### src/rtl/noc_send_arbiter.sv
// Round-robin arbiter sharing one PE-to-router send interface between
// N_REQ local requesters. The granted requester keeps the interface for a
// whole header + seq_len data beats; priority rotates past it afterwards.
module noc_send_arbiter #(
    parameter int N_REQ  = 2,
    parameter int DATA_W = 32,
    parameter int ADDR_W = 4,
    parameter int LEN_W  = 8,
    parameter int ID_W   = 4
) (
    input  logic                      clk,
    input  logic                      rst,
    input  logic [ADDR_W-1:0]         local_id,

    input  logic [N_REQ-1:0]          req_i,
    input  logic [N_REQ*ADDR_W-1:0]   req_dst_i,
    input  logic [N_REQ*LEN_W-1:0]    req_len_i,
    input  logic [N_REQ*ID_W-1:0]     req_id_i,
    input  logic [N_REQ-1:0]          req_valid_i,
    input  logic [N_REQ*DATA_W-1:0]   req_data_i,
    output logic [N_REQ-1:0]          gnt_o,
    output logic [N_REQ-1:0]          rdy_o,
    output logic [N_REQ-1:0]          done_o,

    output logic                      o_comm_send_req,
    input  logic                      i_comm_send_ack,
    output logic [ADDR_W-1:0]         o_src,
    output logic [ADDR_W-1:0]         o_dst,
    output logic [LEN_W-1:0]          o_seq_len,
    output logic [ID_W-1:0]           o_id,
    output logic                      o_data_valid,
    output logic [DATA_W-1:0]         o_data,
    input  logic                      i_if_ready
);

    localparam int IDX_W = (N_REQ > 1) ? $clog2(N_REQ) : 1;

    typedef enum logic [1:0] {
        S_IDLE,
        S_HDR,
        S_DATA,
        S_DONE
    } state_t;

    state_t           state;
    state_t           state_next;
    logic [IDX_W-1:0] ptr;       // requester with highest priority next round
    logic [IDX_W-1:0] g;         // currently granted requester
    logic [IDX_W-1:0] pick;      // arbitration winner this cycle
    logic             pick_vld;
    logic [LEN_W-1:0] cnt;       // beats still to forward
    logic             beat;      // one data beat transfers this cycle
    int               idx;

    // Round-robin search: first set request at or after ptr, wrapping.
    // Scanning from the farthest offset down lets the nearest one win.
    always_comb begin
        pick     = '0;
        pick_vld = 1'b0;
        idx      = 0;
        for (int i = N_REQ - 1; i >= 0; i--) begin
            idx = int'(ptr) + i;
            if (idx >= N_REQ) idx = idx - N_REQ;
            if (req_i[IDX_W'(idx)]) begin
                pick     = IDX_W'(idx);
                pick_vld = 1'b1;
            end
        end
    end

    // State register.
    // NOTE: clocked state uses non-blocking assignments so every flop samples
    // pre-edge values regardless of block evaluation order.
    always_ff @(posedge clk) begin
        if (rst) state <= S_IDLE;
        else     state <= state_next;
    end

    // Next-state logic plus the combinational handshake and beat path.
    // NOTE: every output of this block gets a default first; a path that left
    // one unassigned would infer a latch.
    always_comb begin
        state_next      = state;
        o_comm_send_req = 1'b0;
        o_data_valid    = 1'b0;
        o_data          = '0;
        rdy_o           = '0;
        done_o          = '0;
        beat            = 1'b0;
        case (state)
            S_IDLE: begin
                if (pick_vld) state_next = S_HDR;
            end
            S_HDR: begin
                o_comm_send_req = 1'b1;
                if (i_comm_send_ack)
                    state_next = (cnt != '0) ? S_DATA : S_DONE;
            end
            S_DATA: begin
                beat         = req_valid_i[g] & i_if_ready;
                o_data_valid = beat;
                o_data       = req_data_i[g*DATA_W +: DATA_W];
                rdy_o[g]     = beat;
                if (beat && cnt == LEN_W'(1)) state_next = S_DONE;
            end
            S_DONE: begin
                done_o[g]  = 1'b1;
                state_next = S_IDLE;
            end
            default: state_next = S_IDLE;
        endcase
    end

    // Grant, header latch, beat counter and priority pointer.
    // The header is captured once at grant so it stays stable through HDR
    // even if the requester changes its fields or drops its request.
    always_ff @(posedge clk) begin
        if (rst) begin
            ptr       <= '0;
            g         <= '0;
            cnt       <= '0;
            gnt_o     <= '0;
            o_src     <= '0;
            o_dst     <= '0;
            o_seq_len <= '0;
            o_id      <= '0;
        end else begin
            case (state)
                S_IDLE: begin
                    if (pick_vld) begin
                        g         <= pick;
                        gnt_o     <= N_REQ'(1) << pick;
                        o_src     <= local_id;
                        o_dst     <= req_dst_i[pick*ADDR_W +: ADDR_W];
                        o_seq_len <= req_len_i[pick*LEN_W +: LEN_W];
                        o_id      <= req_id_i[pick*ID_W +: ID_W];
                        cnt       <= req_len_i[pick*LEN_W +: LEN_W];
                    end
                end
                S_DATA: begin
                    // DATA is only entered with cnt >= 1 and left on the
                    // beat that takes it to 0, so this cannot underflow.
                    if (beat) cnt <= cnt - LEN_W'(1);
                end
                S_DONE: begin
                    gnt_o <= '0;
                    ptr   <= (g == IDX_W'(N_REQ - 1)) ? '0 : g + IDX_W'(1);
                end
                default: ;
            endcase
        end
    end

endmodule

### config.mk
export PLATFORM = asap7
export DESIGN_NAME = noc_send_arbiter
export DESIGN_NICKNAME = d
export VERILOG_FILES = /design/src/rtl/noc_send_arbiter.sv
export SDC_FILE = /design/constraint.sdc
export NUM_CORES = 1
export LEC_CHECK = 0
export BUFFER_PORTS_ARGS = -buffer_cell BUFx2_ASAP7_75t_R
export CAP_MARGIN = 10
export CORE_UTILIZATION = 41
export CORNER = BC
export CTS_CLUSTER_DIAMETER = 30
export DETAILED_ROUTE_END_ITERATION = 12
export PLACE_DENSITY = 0.78
export SLEW_MARGIN = 10
export SYNTH_ARGS = -nofsm -noshare
export SYNTH_HDL_FRONTEND = slang
export SYNTH_SLANG_ARGS = --single-unit
### constraint.sdc
# times in ps, capacitances in fF
create_clock -name clk -period 190 [get_ports clk]
set_input_delay 38 -clock clk [delete_from_list [all_inputs] [get_ports clk]]
set_output_delay 38 -clock clk [all_outputs]
set_load 10 [all_outputs]
# Word level (Yosys, flattened, before mapping)
# Index checks and enable logic that the tools add are counted.
op_classes:
  add_sub_neg: 5
  n_lt_le_gt_ge: 6
  n_eq_ne: 8
  n_shift: 5
  mux: 30
  n_bitwise: 2
  n_reduce_logical: 10
ops:
  columns: ["cell", "n"]
  rows:
  - ["$shiftx 64x7->32", 1]
  - ["$mux 32", 1]
  - ["$mux 1", 17]
  - ["$mux 8", 2]
  - ["$pmux 8 s2", 1]
  - ["$shiftx 16x5->8", 1]
  - ["$shiftx 8x4->4", 2]
  - ["$mux 2", 6]
  - ["$eq 8x1->1 const B", 1]
  - ["$ne 2x2->1 const B", 4]
  - ["$pmux 2 s4", 1]
  - ["$reduce_bool 8->1", 1]
  - ["$sub 8x1->8 const B", 1]
  - ["$lt 1x3->1 const B", 2]
  - ["$reduce_and 3->1", 2]
  - ["$eq 2x2->1 const B", 2]
  - ["$pmux 2 s2", 1]
  - ["$reduce_and 2->1", 2]
  - ["$reduce_bool 2->1", 2]
  - ["$add 1x1->2 const B", 1]
  - ["$and 2x2->2", 1]
  - ["$eq 2x1->1 const B", 1]
  - ["$ge 1x2->1 const B", 1]
  - ["$ge 2x2->1 const B", 1]
  - ["9 further kinds", 11]
word_totals:
  regBits: 34
  inputBits: 108
  output_inout_bits: 60
  elab_cells: 75

# Logic depth before layout (Yosys ltp)
# Gate-level depths: netlist of run 1.
logic_depth:
  depth_word: 11
  ltp_mapped: 7
  mapped_depth_nobuf: 5

# Worst setup path before layout of run 1
# No wires, ideal clock.
synth_timing:
  path_kind: "register to output"
  startpoint: "reg state[1]"
  endpoint: "out o_data[10]"
  arrival_ps: 163.9
  required_time_ps: 152.0
  path_slack_ps: -11.9
  path_stages_with_launch: 6
  n_path_buf: 2
  cell_sequence: "DFFHQNx1 > INVx1 > AND2x2 > BUFx2 > BUFx2 > AND2x2"
synth_via:
  elab_chain_cells: 2
synth_lines:
  columns: ["element", "line_no", "text"]
  rows:
  - ["from (decl)", "45", "state_t state;"]
  - ["from (signal assigned)", "76", "else state <= state_next;"]
  - ["$eq 2x2->1", "90", "case (state)"]
  - ["$mux 32", "90", null]
  - ["to (decl)", "32", "output logic [DATA_W-1:0] o_data,"]
# Every way passes these cells.

# Final worst setup path of run 1
layout_timing:
  startpoint: "reg g"
  endpoint: "out o_data_valid"
layout_via:
  elab_chain_cells: 4
layout_lines:
  columns: ["element", "line_no", "text"]
  rows:
  - ["from (decl)", "48", "logic [IDX_W-1:0] g;"]
  - ["from (signal assigned)", "131", "g <= pick;"]
  - ["$mux 1 (implied by the code) (2 in a row)", "100", "beat = req_valid_i[g] & i_if_ready;"]
  - ["$and 1x1->1", "100", null]
  - ["$mux 1", "90", null]
  - ["to (decl)", "31", "output logic o_data_valid,"]
# Every way passes these cells. The select of a mux whose other input is x is not followed.

==> qor.tcl, run 1 <==
set qor(r2r_start) {g$_SDFFE_PP0P_}
set qor(layout.nets) 610
set qor(worstMarginPinSlew_ps) 56.4
set qor(r2r_cells) 9
set qor(die_w_um) 11.3
set qor(postSynthCellCount) 325
set qor(layout_worst_path_cycle_share) 1.17
set qor(cts_tree) {built}
set qor(grt_util_all_layers) 0.115
set qor(outcome) {complete, but fails checks}
set qor(m2Wirelength_um) 427
set qor(clock_sinks) 34
set qor(insertedDiodeCount) 0
set qor(critPathLaunchType) {flip-flop}
set qor(synth.yosys.warnings) 1
set qor(cts.htree.levels) 2
set qor(floorplan.die_area_um2) 129
set qor(synthesis.nets) 433
set qor(floorplan.initialDensity) 0.420
set qor(placementRows) 34
set qor(layout.cell_area.non_filler_um2) 60.1
set qor(via_count_of_the_first_global_routing_pass) 3748
set qor(worst_clock_skew_on_the_final_layout_ps) 2.60
set qor(vdd_ir_drop_max_uv) 4430
set qor(gp_congestion) 0.535
set qor(hp-class) {in -> reg}
set qor(ios) 168
set qor(worst_path_max_delay_cell) {DFFHQNx2_ASAP7_75t_R}
set qor(setup_viol) 45
set qor(area_delta_synth_final_pct) 67.8
set qor(worst_ep_required_time_ps) 152
set qor(min_path_cells) 2
set qor(path_clk_slew_ps) 22
set qor(cts_inserted_buffers) 5
set qor(clk_latency_ps) 37
set qor(post_route_cells_drive_above_1_share) 0.675
set qor(maxCapViolations) 0
set qor(post_detailed_placement_half_perimeter_wirelength_um) 847
set qor(buffer_ports.inserted) 166
set qor(power.static_leakage_nw) 49.3
set qor(cp_slowest_stage_delay_ps) 44
set qor(post_drt_via_cell_ratio) 6.69
set qor(timing.critical_path.buf_inv) 3
set qor(setup_slack_ps) -33.0
set qor(crit_family) {buffers and inverters}
set qor(whs_endpoint) {gnt_o[0]$_SDFFE_PP0P_}
set qor(post-route-min-period_ps) 223
set qor(ys_seq_area_frac) 0.277
set qor(gr-total-overflow) 0
set qor(placement.cell_area_um2) 51.8
set qor(syn_area_um2) 35.8
set qor(path_cells) {BUFx6f -> BUFx6f -> AND2x4 -> AO21x2 -> AND2x4 -> BUFx12f}
set qor(drt_drc_violations_left) 0
set qor(drt_iter0_drc) 70
set qor(grt_start_max_net_pins) 25
set qor(routed_wl_um) 1260
set qor(final_util) 0.705
set qor(drv_slew) 0
set qor(synth-seq-cells) 34
set qor(biggest_area_consumer_among_synthesized_cells) {DFFHQNx1_ASAP7_75t_R}
set qor(post_route_antenna_net_violation_count) 0
set qor(detail_route.first_pass.iterations) 4
set qor(failed_checks) {negative setup slack}
set qor(path_class) {reg -> out}
set qor(die_h_um) 11.3
set qor(wl_m4_um) 166
set qor(fp.coreArea_um2) 85.3
set qor(rsz0062_at_grt) {yes}
set qor(cp_max_fo) 7
set qor(regToRegEndpoint) {cnt[6]$_SDFFE_PP0P_}
set qor(synth_top_area_share) 0.277
set qor(arrival_ps) 185
set qor(end_kind) {output pin}
set qor(fmaxAchievable_ghz) 4.48
set qor(synth_area_per_cell_um2) 0.110
set qor(ys_top_cells_by_area) {DFFHQNx1_ASAP7_75t_R 28%, AND2x2_ASAP7_75t_R 18%, AO21x1_ASAP7_75t_R 12%, OA211x2_ASAP7_75t_R 7.2%, OR2x2_ASAP7_75t_R 4.6%}
set qor(slew-limit-headroom) 0.824
set qor(hold_path.startpoint) {rst}
set qor(hold_violations) 0
set qor(number_of_distinct_library_cells_after_synthesis) 29
set qor(power.density_cell_area_nw_per_um2) 16400
set qor(m3_wirelength_um) 568
set qor(first_pass_grt_wire_length_um) 1870
set qor(clock_tree.root_cell) {BUFx2_ASAP7_75t_R}
set qor(clk_path_buf_depth) 2
set qor(reg2reg_setup_slack_ps) -11
set qor(detailroute.via_count) 3806
set qor(detail_route.wl_per_cell_um) 2.21
[power by group]
part / total, W / switching (W) / internal (W)
combinational: 0.000527 / 0.000263 / 0.000264
sequential: 0.000322 / 0.0000145 / 0.000307
clock: 0.000135 / 0.0000864 / 0.0000483
total: 0.000983 / 0.000364 / 0.000619
[layout by cell type (no fill, tap or decap), drive strengths merged, types with 2 or more instances in the layout]
cell type	n
AO32	4
NAND2	7
OA211	22
AOI21	3
INV	36
AND5	2
OA22	8
OA21	6
OR2	19
OR3	6
NOR2	2
AOI211	3
AND4	2
AO21	49
AND2	75
OAI21	2
BUF	201
DFFHQN	34
AND3	15
[per-stage QoR]
step,worst slack [ps],std cells,power (W),hold slack (ps),TNS (ps)
after global routing,-37.0,569,0.00101,11.8,-1310
after floorplan,3.56,325,0.000679,38.0,0
final,-33.0,569,0.000983,12.4,-1104
after CTS,-31.3,567,0.000970,12.1,-969
after global placement,3.35,553,0.000780,39.8,0
after detailed placement,0.922,553,0.000784,40.2,0
[registers in the layout, indices dropped and copies added (netlist names)]
name and count:
cnt 8, g 1, gnt_o 2, o_dst 4
o_id 4, o_seq_len 8, o_src 4, ptr 1
state 2
[metal layers]
metal  vias to the layer above  global-route usage  share of wire
M6                           0                   0              0
M2                        1964               0.237           0.34
M1                        1446                   -              -
M3                         312               0.233           0.45
M7                           -                   0              0
M5                           0              0.0490          0.076
M4                          84              0.0434           0.13
[repair_timing]
| action | CTS | global route |
|---|---|---|
| hold buffers | 0 | 0 |
| endpoints found under the setup margin | 37 | 46 |
| gates cloned | 5 | 0 |
| setup buffers | 3 | 2 |
| resized for setup | 165 | 9 |
| pin swaps | 20 | 3 |
[cells by family (layout without fill, tap and decap cells)]
| group | count (synthesis) | after routing | synth area share |
|---|---|---|---|
| buffers and inverters | 61 | 237 | 0.100 |
| and+or+nand+nor | 128 | 128 | 0.317 |
| AOI/OAI and AO/OA | 102 | 102 | 0.307 |
| DFF | 34 | 34 | 0.277 |
[how the worst max path moves through the flow]
stage                     endpoint  depth (start not counted)                   from
3_3_place_gp          o_data_valid                          5         g$_SDFFE_PP0P_
4_1_cts               o_data_valid                          6         g$_SDFFE_PP0P_
6_report              o_data_valid                          6         g$_SDFFE_PP0P_
5_1_grt               o_data_valid                          6         g$_SDFFE_PP0P_
3_5_place_dp   cnt[1]$_SDFFE_PP0P_                          7         g$_SDFFE_PP0P_
2_1_floorplan           o_data[10]                          5  state[1]$_SDFFE_PP0P_
[Yosys cell counts, drive strengths merged]
library cell	count
OR2	19
AO22	1
NOR2	2
INV	36
BUF	25
AND2	75
AND4	2
AOI22	1
OAI22	1
OA22	8
AOI221	1
OR3	6
AO32	4
AOI211	3
AND5	2
OA21	6
NAND2	7
AND3	15
AO221	1
OAI21	2
AO21	49
AOI21	3
OA211	22
DFFHQN	34
[layout make-up]
type                    count  area [um2]
clock buffers               6       0.481
fillers                   407        25.1
inverters                  36        1.62
multi-input cells         230        25.4
flip-flops and latches     34        9.94
well taps                  68        1.98
repair buffers            195        20.7
(Power assumes the default switching activity.)
==> run 2: changes to the inputs <==
==> constraint.sdc (replaced) <==
# times in ps, capacitances in fF
create_clock -name clk -period 190 [get_ports clk]
set_input_delay 38 -clock clk [delete_from_list [all_inputs] [get_ports clk]]
set_output_delay 38 -clock clk [all_outputs]
set_load 5 [all_outputs]
==> run 2 against run 1 <==
Against the previous run:
- the flow still finishes with violations (negative setup slack)
- critical path depth shrank 1
- hold slack worse by 0.19 ps
- final cell count decreased by 0.53%
- combinational power shrank 23%
- sequential share of layout area increased by 2.0 points
- clock-buffer cell count rose by 2
- via count decreased by 8.0%
- register-to-register slack gained 16 ps
- clock power is 35% higher
- largest cell class unchanged
- highest routed layer unchanged
==> qor.tcl, run 2 (synthesis results as in run 1) <==
set qor(clk_path_buf_depth) 2 ;# unchanged
set qor(clock_sinks) 34 ;# unchanged
set qor(hp-class) {in -> reg}
set qor(final_util) 0.629 ;# -0.0761
set qor(clock_tree.root_cell) {BUFx2_ASAP7_75t_R}
set qor(cts.htree.levels) 2 ;# unchanged
set qor(cts_tree) {built}
set qor(critPathLaunchType) {flip-flop}
set qor(worst_path_max_delay_cell) {DFFHQNx2_ASAP7_75t_R}
set qor(sequentialPowerShare) 0.354 ;# +0.027
set qor(clockPowerShare) 0.200 ;# +0.063
set qor(ios) 168 ;# unchanged
set qor(cp_slowest_stage_delay_ps) 56 ;# +11 ps
set qor(worst_ep_required_time_ps) 152 ;# about the same
set qor(insertedDiodeCount) 0 ;# unchanged
set qor(layout.nets) 605 ;# -0.82%
set qor(die_h_um) 11.3 ;# unchanged
set qor(grt_busiest_layer) {M2}
set qor(grt_util_m2) 0.208 ;# -0.0291
set qor(drt_iter0_drc) 43 ;# -39%
set qor(detail_route.wl_per_cell_um) 1.81 ;# -18%
set qor(slew-limit-headroom) 0.835 ;# +0.0109
set qor(fmaxAchievable_ghz) 4.61 ;# +2.7%
set qor(end_kind) {output pin}
set qor(detail_route.first_pass.iterations) 3 ;# -1
set qor(switching_share) 0.321 ;# -0.0490
set qor(post_cts_hold_buffer_count) 0 ;# unchanged
set qor(grt_util_all_layers) 0.0946 ;# -0.0206
set qor(post_route_cells_drive_above_1_share) 0.671 ;# -0.00397
set qor(grt.m4_usage) 0.0337 ;# -0.00964
set qor(cts_inserted_buffers) 5 ;# unchanged
set qor(setup_slack_ps) -27.0 ;# +5.96 ps
set qor(arrival_ps) 179 ;# -6 ps
set qor(first_pass_grt_wire_length_um) 1580 ;# -15%
set qor(buffer_ports.inserted) 166 ;# unchanged
set qor(cp_max_fo) 17 ;# +10
set qor(most-common-layout-cells) {134 x BUFx2_ASAP7_75t_R, 72 x AND2x2_ASAP7_75t_R, 47 x AO21x1_ASAP7_75t_R}
set qor(fp.coreArea_um2) 85.3 ;# unchanged
set qor(layout_worst_path_cycle_share) 1.14 ;# -0.0314
set qor(cell_internal_pwr_w) 0.000618 ;# -0.16%
set qor(groute.layer.m3.usage) 0.174 ;# -0.0591
set qor(fin_hold_ws_ps) 12.2 ;# -0.194 ps
set qor(power.density_cell_area_nw_per_um2) 17000 ;# +3.8%
set qor(m2Wirelength_um) 337 ;# -21%
set qor(vdd_ir_drop_max_uv) 4320 ;# -2.4%
set qor(rsz0062_at_grt) {yes}
set qor(placementRows) 34 ;# unchanged
set qor(setup_viol) 37 ;# -18%
set qor(m3_wirelength_um) 446 ;# -21%
set qor(via_count_of_the_first_global_routing_pass) 3509 ;# -6.4%
set qor(post-route-min-period_ps) 217 ;# -5.96 ps
set qor(detailroute.via_count) 3501 ;# -8.0%
set qor(hold_violations) 0 ;# unchanged
set qor(wl_m4_um) 144 ;# -13%
set qor(outcome) {complete, but fails checks}
set qor(routed_wl_um) 1020 ;# -19%
set qor(power.static_leakage_nw) 38.8 ;# -21%
set qor(drv_slew) 0 ;# unchanged
set qor(drt_drc_violations_left) 0 ;# unchanged
set qor(floorplan.die_area_um2) 129 ;# unchanged
set qor(post_drt_via_cell_ratio) 6.19 ;# -7.5%
set qor(gp_congestion) 0.556 ;# +4.0%
set qor(clk_latency_ps) 38 ;# about the same
set qor(die_w_um) 11.3 ;# unchanged
set qor(pwr-share-comb) 0.447 ;# -0.089
set qor(mostFrequentLayoutCell) {BUFx2_ASAP7_75t_R}
set qor(failed_checks) {negative setup slack}
set qor(post_detailed_placement_half_perimeter_wirelength_um) 811 ;# -4.3%
set qor(floorplan.initialDensity) 0.420 ;# unchanged
set qor(maxCapViolations) 0 ;# unchanged
set qor(worst_clock_skew_on_the_final_layout_ps) 2.54 ;# -0.0615 ps
set qor(path_class) {reg -> out}
set qor(post_route_antenna_net_violation_count) 0 ;# unchanged
set qor(path_clk_slew_ps) 23 ;# about the same
set qor(gr-total-overflow) 0 ;# unchanged
set qor(netsw_w) 0.000293 ;# -20%
set qor(area_delta_synth_final_pct) 49.7
set qor(path_cells) {INVx2 -> BUFx12f -> AO21x1 -> AND2x2 -> BUFx3}
set qor(grt_start_max_net_pins) 35 ;# +40%
set qor(biggest_regs) {cnt x8, o_seq_len x8}
set qor(worstMarginPinSlew_ps) 52.9 ;# -3.48 ps
## run 2: worst max-delay path, delay by kind of cell (launching register included)
family                 cells  cell delay (ps)
DFF                        1               56
buffers and inverters      3               50
AOI/OAI and AO/OA          1               16
and+or+nand+nor            1               15
## run 2: worst paths after layout
kind	endpoint	from	cells past startpoint	slack, ps
hold / removal	gnt_o[0]$_SDFFE_PP0P_	rst	2	12
setup / recovery	o_data[18]	g$_SDFFE_PP0P_	5	-27
setup reg to reg	cnt[0]$_SDFFE_PP0P_	g$_SDFFE_PP0P_	7	5
hold reg to reg	cnt[3]$_SDFFE_PP0P_	cnt[3]$_SDFFE_PP0P_	1	40
## run 2: power groups by stage
stage | logic [W] | registers, W | clock network (W)
global route | 0.000423 | 0.000324 | 0.000190
finish | 0.000407 | 0.000322 | 0.000182
global placement | 0.000374 | 0.000332 | 0
detailed placement | 0.000377 | 0.000332 | 0
CTS | 0.000399 | 0.000322 | 0.000182
floorplan | 0.000281 | 0.000331 | 0
## run 2: cell type report
| type | instances | area [um2] |
|---|---|---|
| timing repair buffer | 190 | 16.9 |
| inverter | 36 | 1.60 |
| fill | 472 | 31.6 |
| multi-input combinational | 230 | 22.5 |
| tap | 68 | 1.98 |
| clock buffer | 8 | 0.787 |
| sequential | 34 | 9.94 |
## run 2: routing by layer
layer,share of wire,vias to the layer above
M7,0,-
M5,0.092,0
M3,0.44,262
M1,-,1438
M6,0,0
M2,0.33,1697
M4,0.14,104
## run 2: stage by stage
stage / area [um2] / worst slack (ps) / instances / setup TNS, ps / power, W
finish: 53.6 / -27.0 / 566 / -907 / 0.000911
CTS: 52.9 / -26.3 / 562 / -824 / 0.000903
global placement: 49.5 / 10.3 / 550 / 0 / 0.000706
floorplan: 35.9 / 4.54 / 325 / 0 / 0.000612
detailed placement: 49.5 / 10.5 / 550 / 0 / 0.000710
global route: 53.6 / -32.7 / 566 / -1120 / 0.000937
## run 2: timing repair
action	in CTS	in global routing
cloned	1	2
setup buffers	3	2
gates resized for setup	94	15
endpoints found under the setup margin	37	39
pin swaps	1	2
==> run 3: changes to the inputs <==
- REMOVE_ABC_BUFFERS: not set -> 1
==> run 3 against run 2 <==
Against the previous run:
- the run still ends with negative setup slack unresolved
- setup slack worse by 7.5 ps
- global-route usage is 1.0 points higher
- power is 4.4% higher
- non-clock buffer count is 10 higher
- sequential cell count stayed put
==> qor.tcl, run 3 (synthesis results as in run 1) <==
set qor(outcome) {complete, but fails checks}
set qor(failed_checks) {negative setup slack}
set qor(maxCapViolations) 0 ;# unchanged
set qor(m3_wirelength_um) 462 ;# +3.6%
set qor(drt_iter0_drc) 68 ;# +58%
set qor(floorplan.die_area_um2) 129 ;# unchanged
set qor(post_detailed_placement_half_perimeter_wirelength_um) 818 ;# +0.94%
set qor(gp_congestion) 0.605 ;# +8.9%
set qor(path_cells) {BUFx6f -> BUFx12f -> AND2x4 -> AO21x1 -> AND2x2 -> BUFx6f}
set qor(placementRows) 34 ;# unchanged
set qor(slew-limit-headroom) 0.787 ;# -0.0472
set qor(num-fill-cells) 411 ;# -13%
set qor(most-common-layout-cells) {138 x BUFx2_ASAP7_75t_R, 63 x AND2x2_ASAP7_75t_R, 47 x AO21x1_ASAP7_75t_R}
set qor(worstMarginPinSlew_ps) 68.0 ;# +15.1 ps
set qor(floorplan.initialDensity) 0.420 ;# unchanged
set qor(post-route-min-period_ps) 225 ;# +7.52 ps
set qor(setup-tns-final_ps) -1134 ;# -227 ps
set qor(die_h_um) 11.3 ;# unchanged
set qor(power.static_leakage_nw) 42.4 ;# +9.4%
set qor(numPlacedInstances) 550 ;# unchanged
set qor(fp.coreArea_um2) 85.3 ;# unchanged
set qor(hp-class) {in -> reg}
set qor(regToRegEndpoint) {cnt[6]$_SDFFE_PP0P_}
set qor(reg2reg_setup_slack_ps) -12 ;# -17 ps
set qor(whs_endpoint) {gnt_o[0]$_SDFFE_PP0P_}
set qor(worst_ep_required_time_ps) 152 ;# about the same
set qor(rsz0062_at_grt) {yes}
set qor(r2r_cells) 8 ;# +1
set qor(mostFrequentLayoutCell) {BUFx2_ASAP7_75t_R}
set qor(post_route_antenna_net_violation_count) 0 ;# unchanged
set qor(routed_wl_um) 1100 ;# +7.5%
set qor(path_class) {reg -> out}
set qor(worst_clock_skew_on_the_final_layout_ps) 3.36 ;# +0.821 ps
set qor(grt_util_all_layers) 0.105 ;# +0.0103
set qor(clk_path_buf_depth) 2 ;# unchanged
set qor(drv_slew) 0 ;# unchanged
set qor(timing.critical_path.mode_cell) {BUFx6f_ASAP7_75t_R}
set qor(layoutNonFillerInstCount) 576 ;# +1.8%
set qor(biggest_regs) {cnt x8, o_seq_len x8}
set qor(hold_path.startpoint) {rst}
set qor(buffer_ports.inserted) 166 ;# unchanged
set qor(clk_latency_ps) 38 ;# about the same
set qor(power.density_cell_area_nw_per_um2) 16900 ;# -0.35%
set qor(setup_slack_ps) -34.5 ;# -7.52 ps
set qor(post_route_cells_drive_above_1_share) 0.681 ;# +0.0104
set qor(critPathLaunchType) {flip-flop}
set qor(clock_tree.root_cell) {BUFx2_ASAP7_75t_R}
set qor(worst_path_max_delay_cell) {DFFHQNx2_ASAP7_75t_R}
set qor(insertedDiodeCount) 0 ;# unchanged
set qor(wl_m4_um) 245 ;# +70%
set qor(die_w_um) 11.3 ;# unchanged
set qor(arrival_ps) 187 ;# +8 ps
set qor(via_count_of_the_first_global_routing_pass) 3619 ;# +3.1%
set qor(drt_drc_violations_left) 0 ;# unchanged
set qor(fin_hold_ws_ps) 12.4 ;# +0.123 ps
set qor(detail_route.wl_per_cell_um) 1.91 ;# +5.7%
set qor(cp_slowest_stage_delay_ps) 52 ;# -4 ps
set qor(first_pass_grt_wire_length_um) 1730 ;# +9.4%
set qor(clock_sinks) 34 ;# unchanged
set qor(layout.nets) 615 ;# +1.7%
set qor(grt_start_max_net_pins) 32 ;# -8.6%
set qor(setup_viol) 44 ;# +19%
set qor(min_path_cells) 2 ;# unchanged
set qor(detailroute.via_count) 3599 ;# +2.8%
set qor(path_clk_slew_ps) 22 ;# about the same
set qor(m2Wirelength_um) 363 ;# +7.7%
set qor(hold_violations) 0 ;# unchanged
set qor(cp_max_fo) 8 ;# -9
set qor(layout_worst_path_cycle_share) 1.18 ;# +0.0396
set qor(cts_inserted_buffers) 5 ;# unchanged
set qor(post_drt_via_cell_ratio) 6.25 ;# +1.0%
set qor(cts_tree) {built}
set qor(vdd_ir_drop_max_uv) 4740 ;# +9.6%
set qor(highest_layer) {M5}
set qor(area_delta_synth_final_pct) 56.8
set qor(cts.htree.levels) 2 ;# unchanged
set qor(ios) 168 ;# unchanged
set qor(end_kind) {output pin}
set qor(r2r_start) {g$_SDFFE_PP0P_}
set qor(final_util) 0.659 ;# +0.0299
set qor(detail_route.first_pass.iterations) 4 ;# +1
set qor(gr-total-overflow) 0 ;# unchanged
set qor(fmaxAchievable_ghz) 4.45 ;# -3.3%
[run 3: cell types whose count changed in the layout (fill, tap and decap cells not counted), moves of 2 or more]
cell                 delta
BUFx6f_ASAP7_75t_R     +17
AND2x4_ASAP7_75t_R      +9
BUFx12f_ASAP7_75t_R     +2
BUFx4f_ASAP7_75t_R     -12
BUFx2_ASAP7_75t_R       +4
AND2x2_ASAP7_75t_R      -9
[run 3: where the power goes]
part	internal, W	switching [W]
sequential	0.000307	0.0000160
clock	0.0000900	0.0000927
combinational	0.000249	0.000196
[run 3: repair_timing]
item	CTS	global route
gates resized for setup	122	12
endpoints found under the setup margin	36	46
gates cloned	3	1
pin swaps	12	11
setup buffers	8	6
hold buffers	0	0
[run 3: through the flow]
| step | instance area [um2] | worst slack, ps | total power, W |
|---|---|---|---|
| 2_1_floorplan | 33.8 | -91.2 | 0.000593 |
| 3_3_place_gp | 49.7 | -3.61 | 0.000711 |
| 3_5_place_dp | 49.7 | -4.90 | 0.000714 |
| 4_1_cts | 54.9 | -32.4 | 0.000933 |
| 5_1_grt | 56.2 | -39.3 | 0.000979 |
| 6_report | 56.2 | -34.5 | 0.000951 |
[run 3: final cells by class]
cell class	instances	area, um2	area share
well taps	68	1.98	0.0353
flip-flops and latches	34	9.94	0.177
inverters	36	1.71	0.0304
multi-input cells	230	23.1	0.411
clock buffers	8	0.787	0.0140
repair buffers	200	18.7	0.332
[run 3: how the worst max path moves through the flow]
stage / startpoint / end / depth (start not counted) / slack (ps)
2_1_floorplan: g$_SDFFE_PP0P_ / cnt[6]$_SDFFE_PP0P_ / 5 / -91
3_3_place_gp: g$_SDFFE_PP0P_ / cnt[6]$_SDFFE_PP0P_ / 5 / -4
3_5_place_dp: g$_SDFFE_PP0P_ / cnt[6]$_SDFFE_PP0P_ / 5 / -5
4_1_cts: g$_SDFFE_PP0P_ / o_data[29] / 6 / -32
5_1_grt: g$_SDFFE_PP0P_ / o_data[24] / 6 / -39
6_report: g$_SDFFE_PP0P_ / o_data[18] / 6 / -35
[run 3: routing by layer]
| layer | vias to the layer above | GRT usage |
|---|---|---|
| M3 | 281 | 0.198 |
| M2 | 1818 | 0.208 |
| M6 | 0 | 0 |
| M4 | 42 | 0.0906 |
| M7 | - | 0 |
| M1 | 1458 | - |
| M5 | 0 | 0.0207 |
[run 3: worst max-delay path, delay by kind of cell (launching register included)]
family | cells | cell delay [ps]
AO/OA/AOI/OAI | 1 | 15
AND/OR/NAND/NOR | 2 | 30
flip-flops | 1 | 52
buffers and inverters | 3 | 47
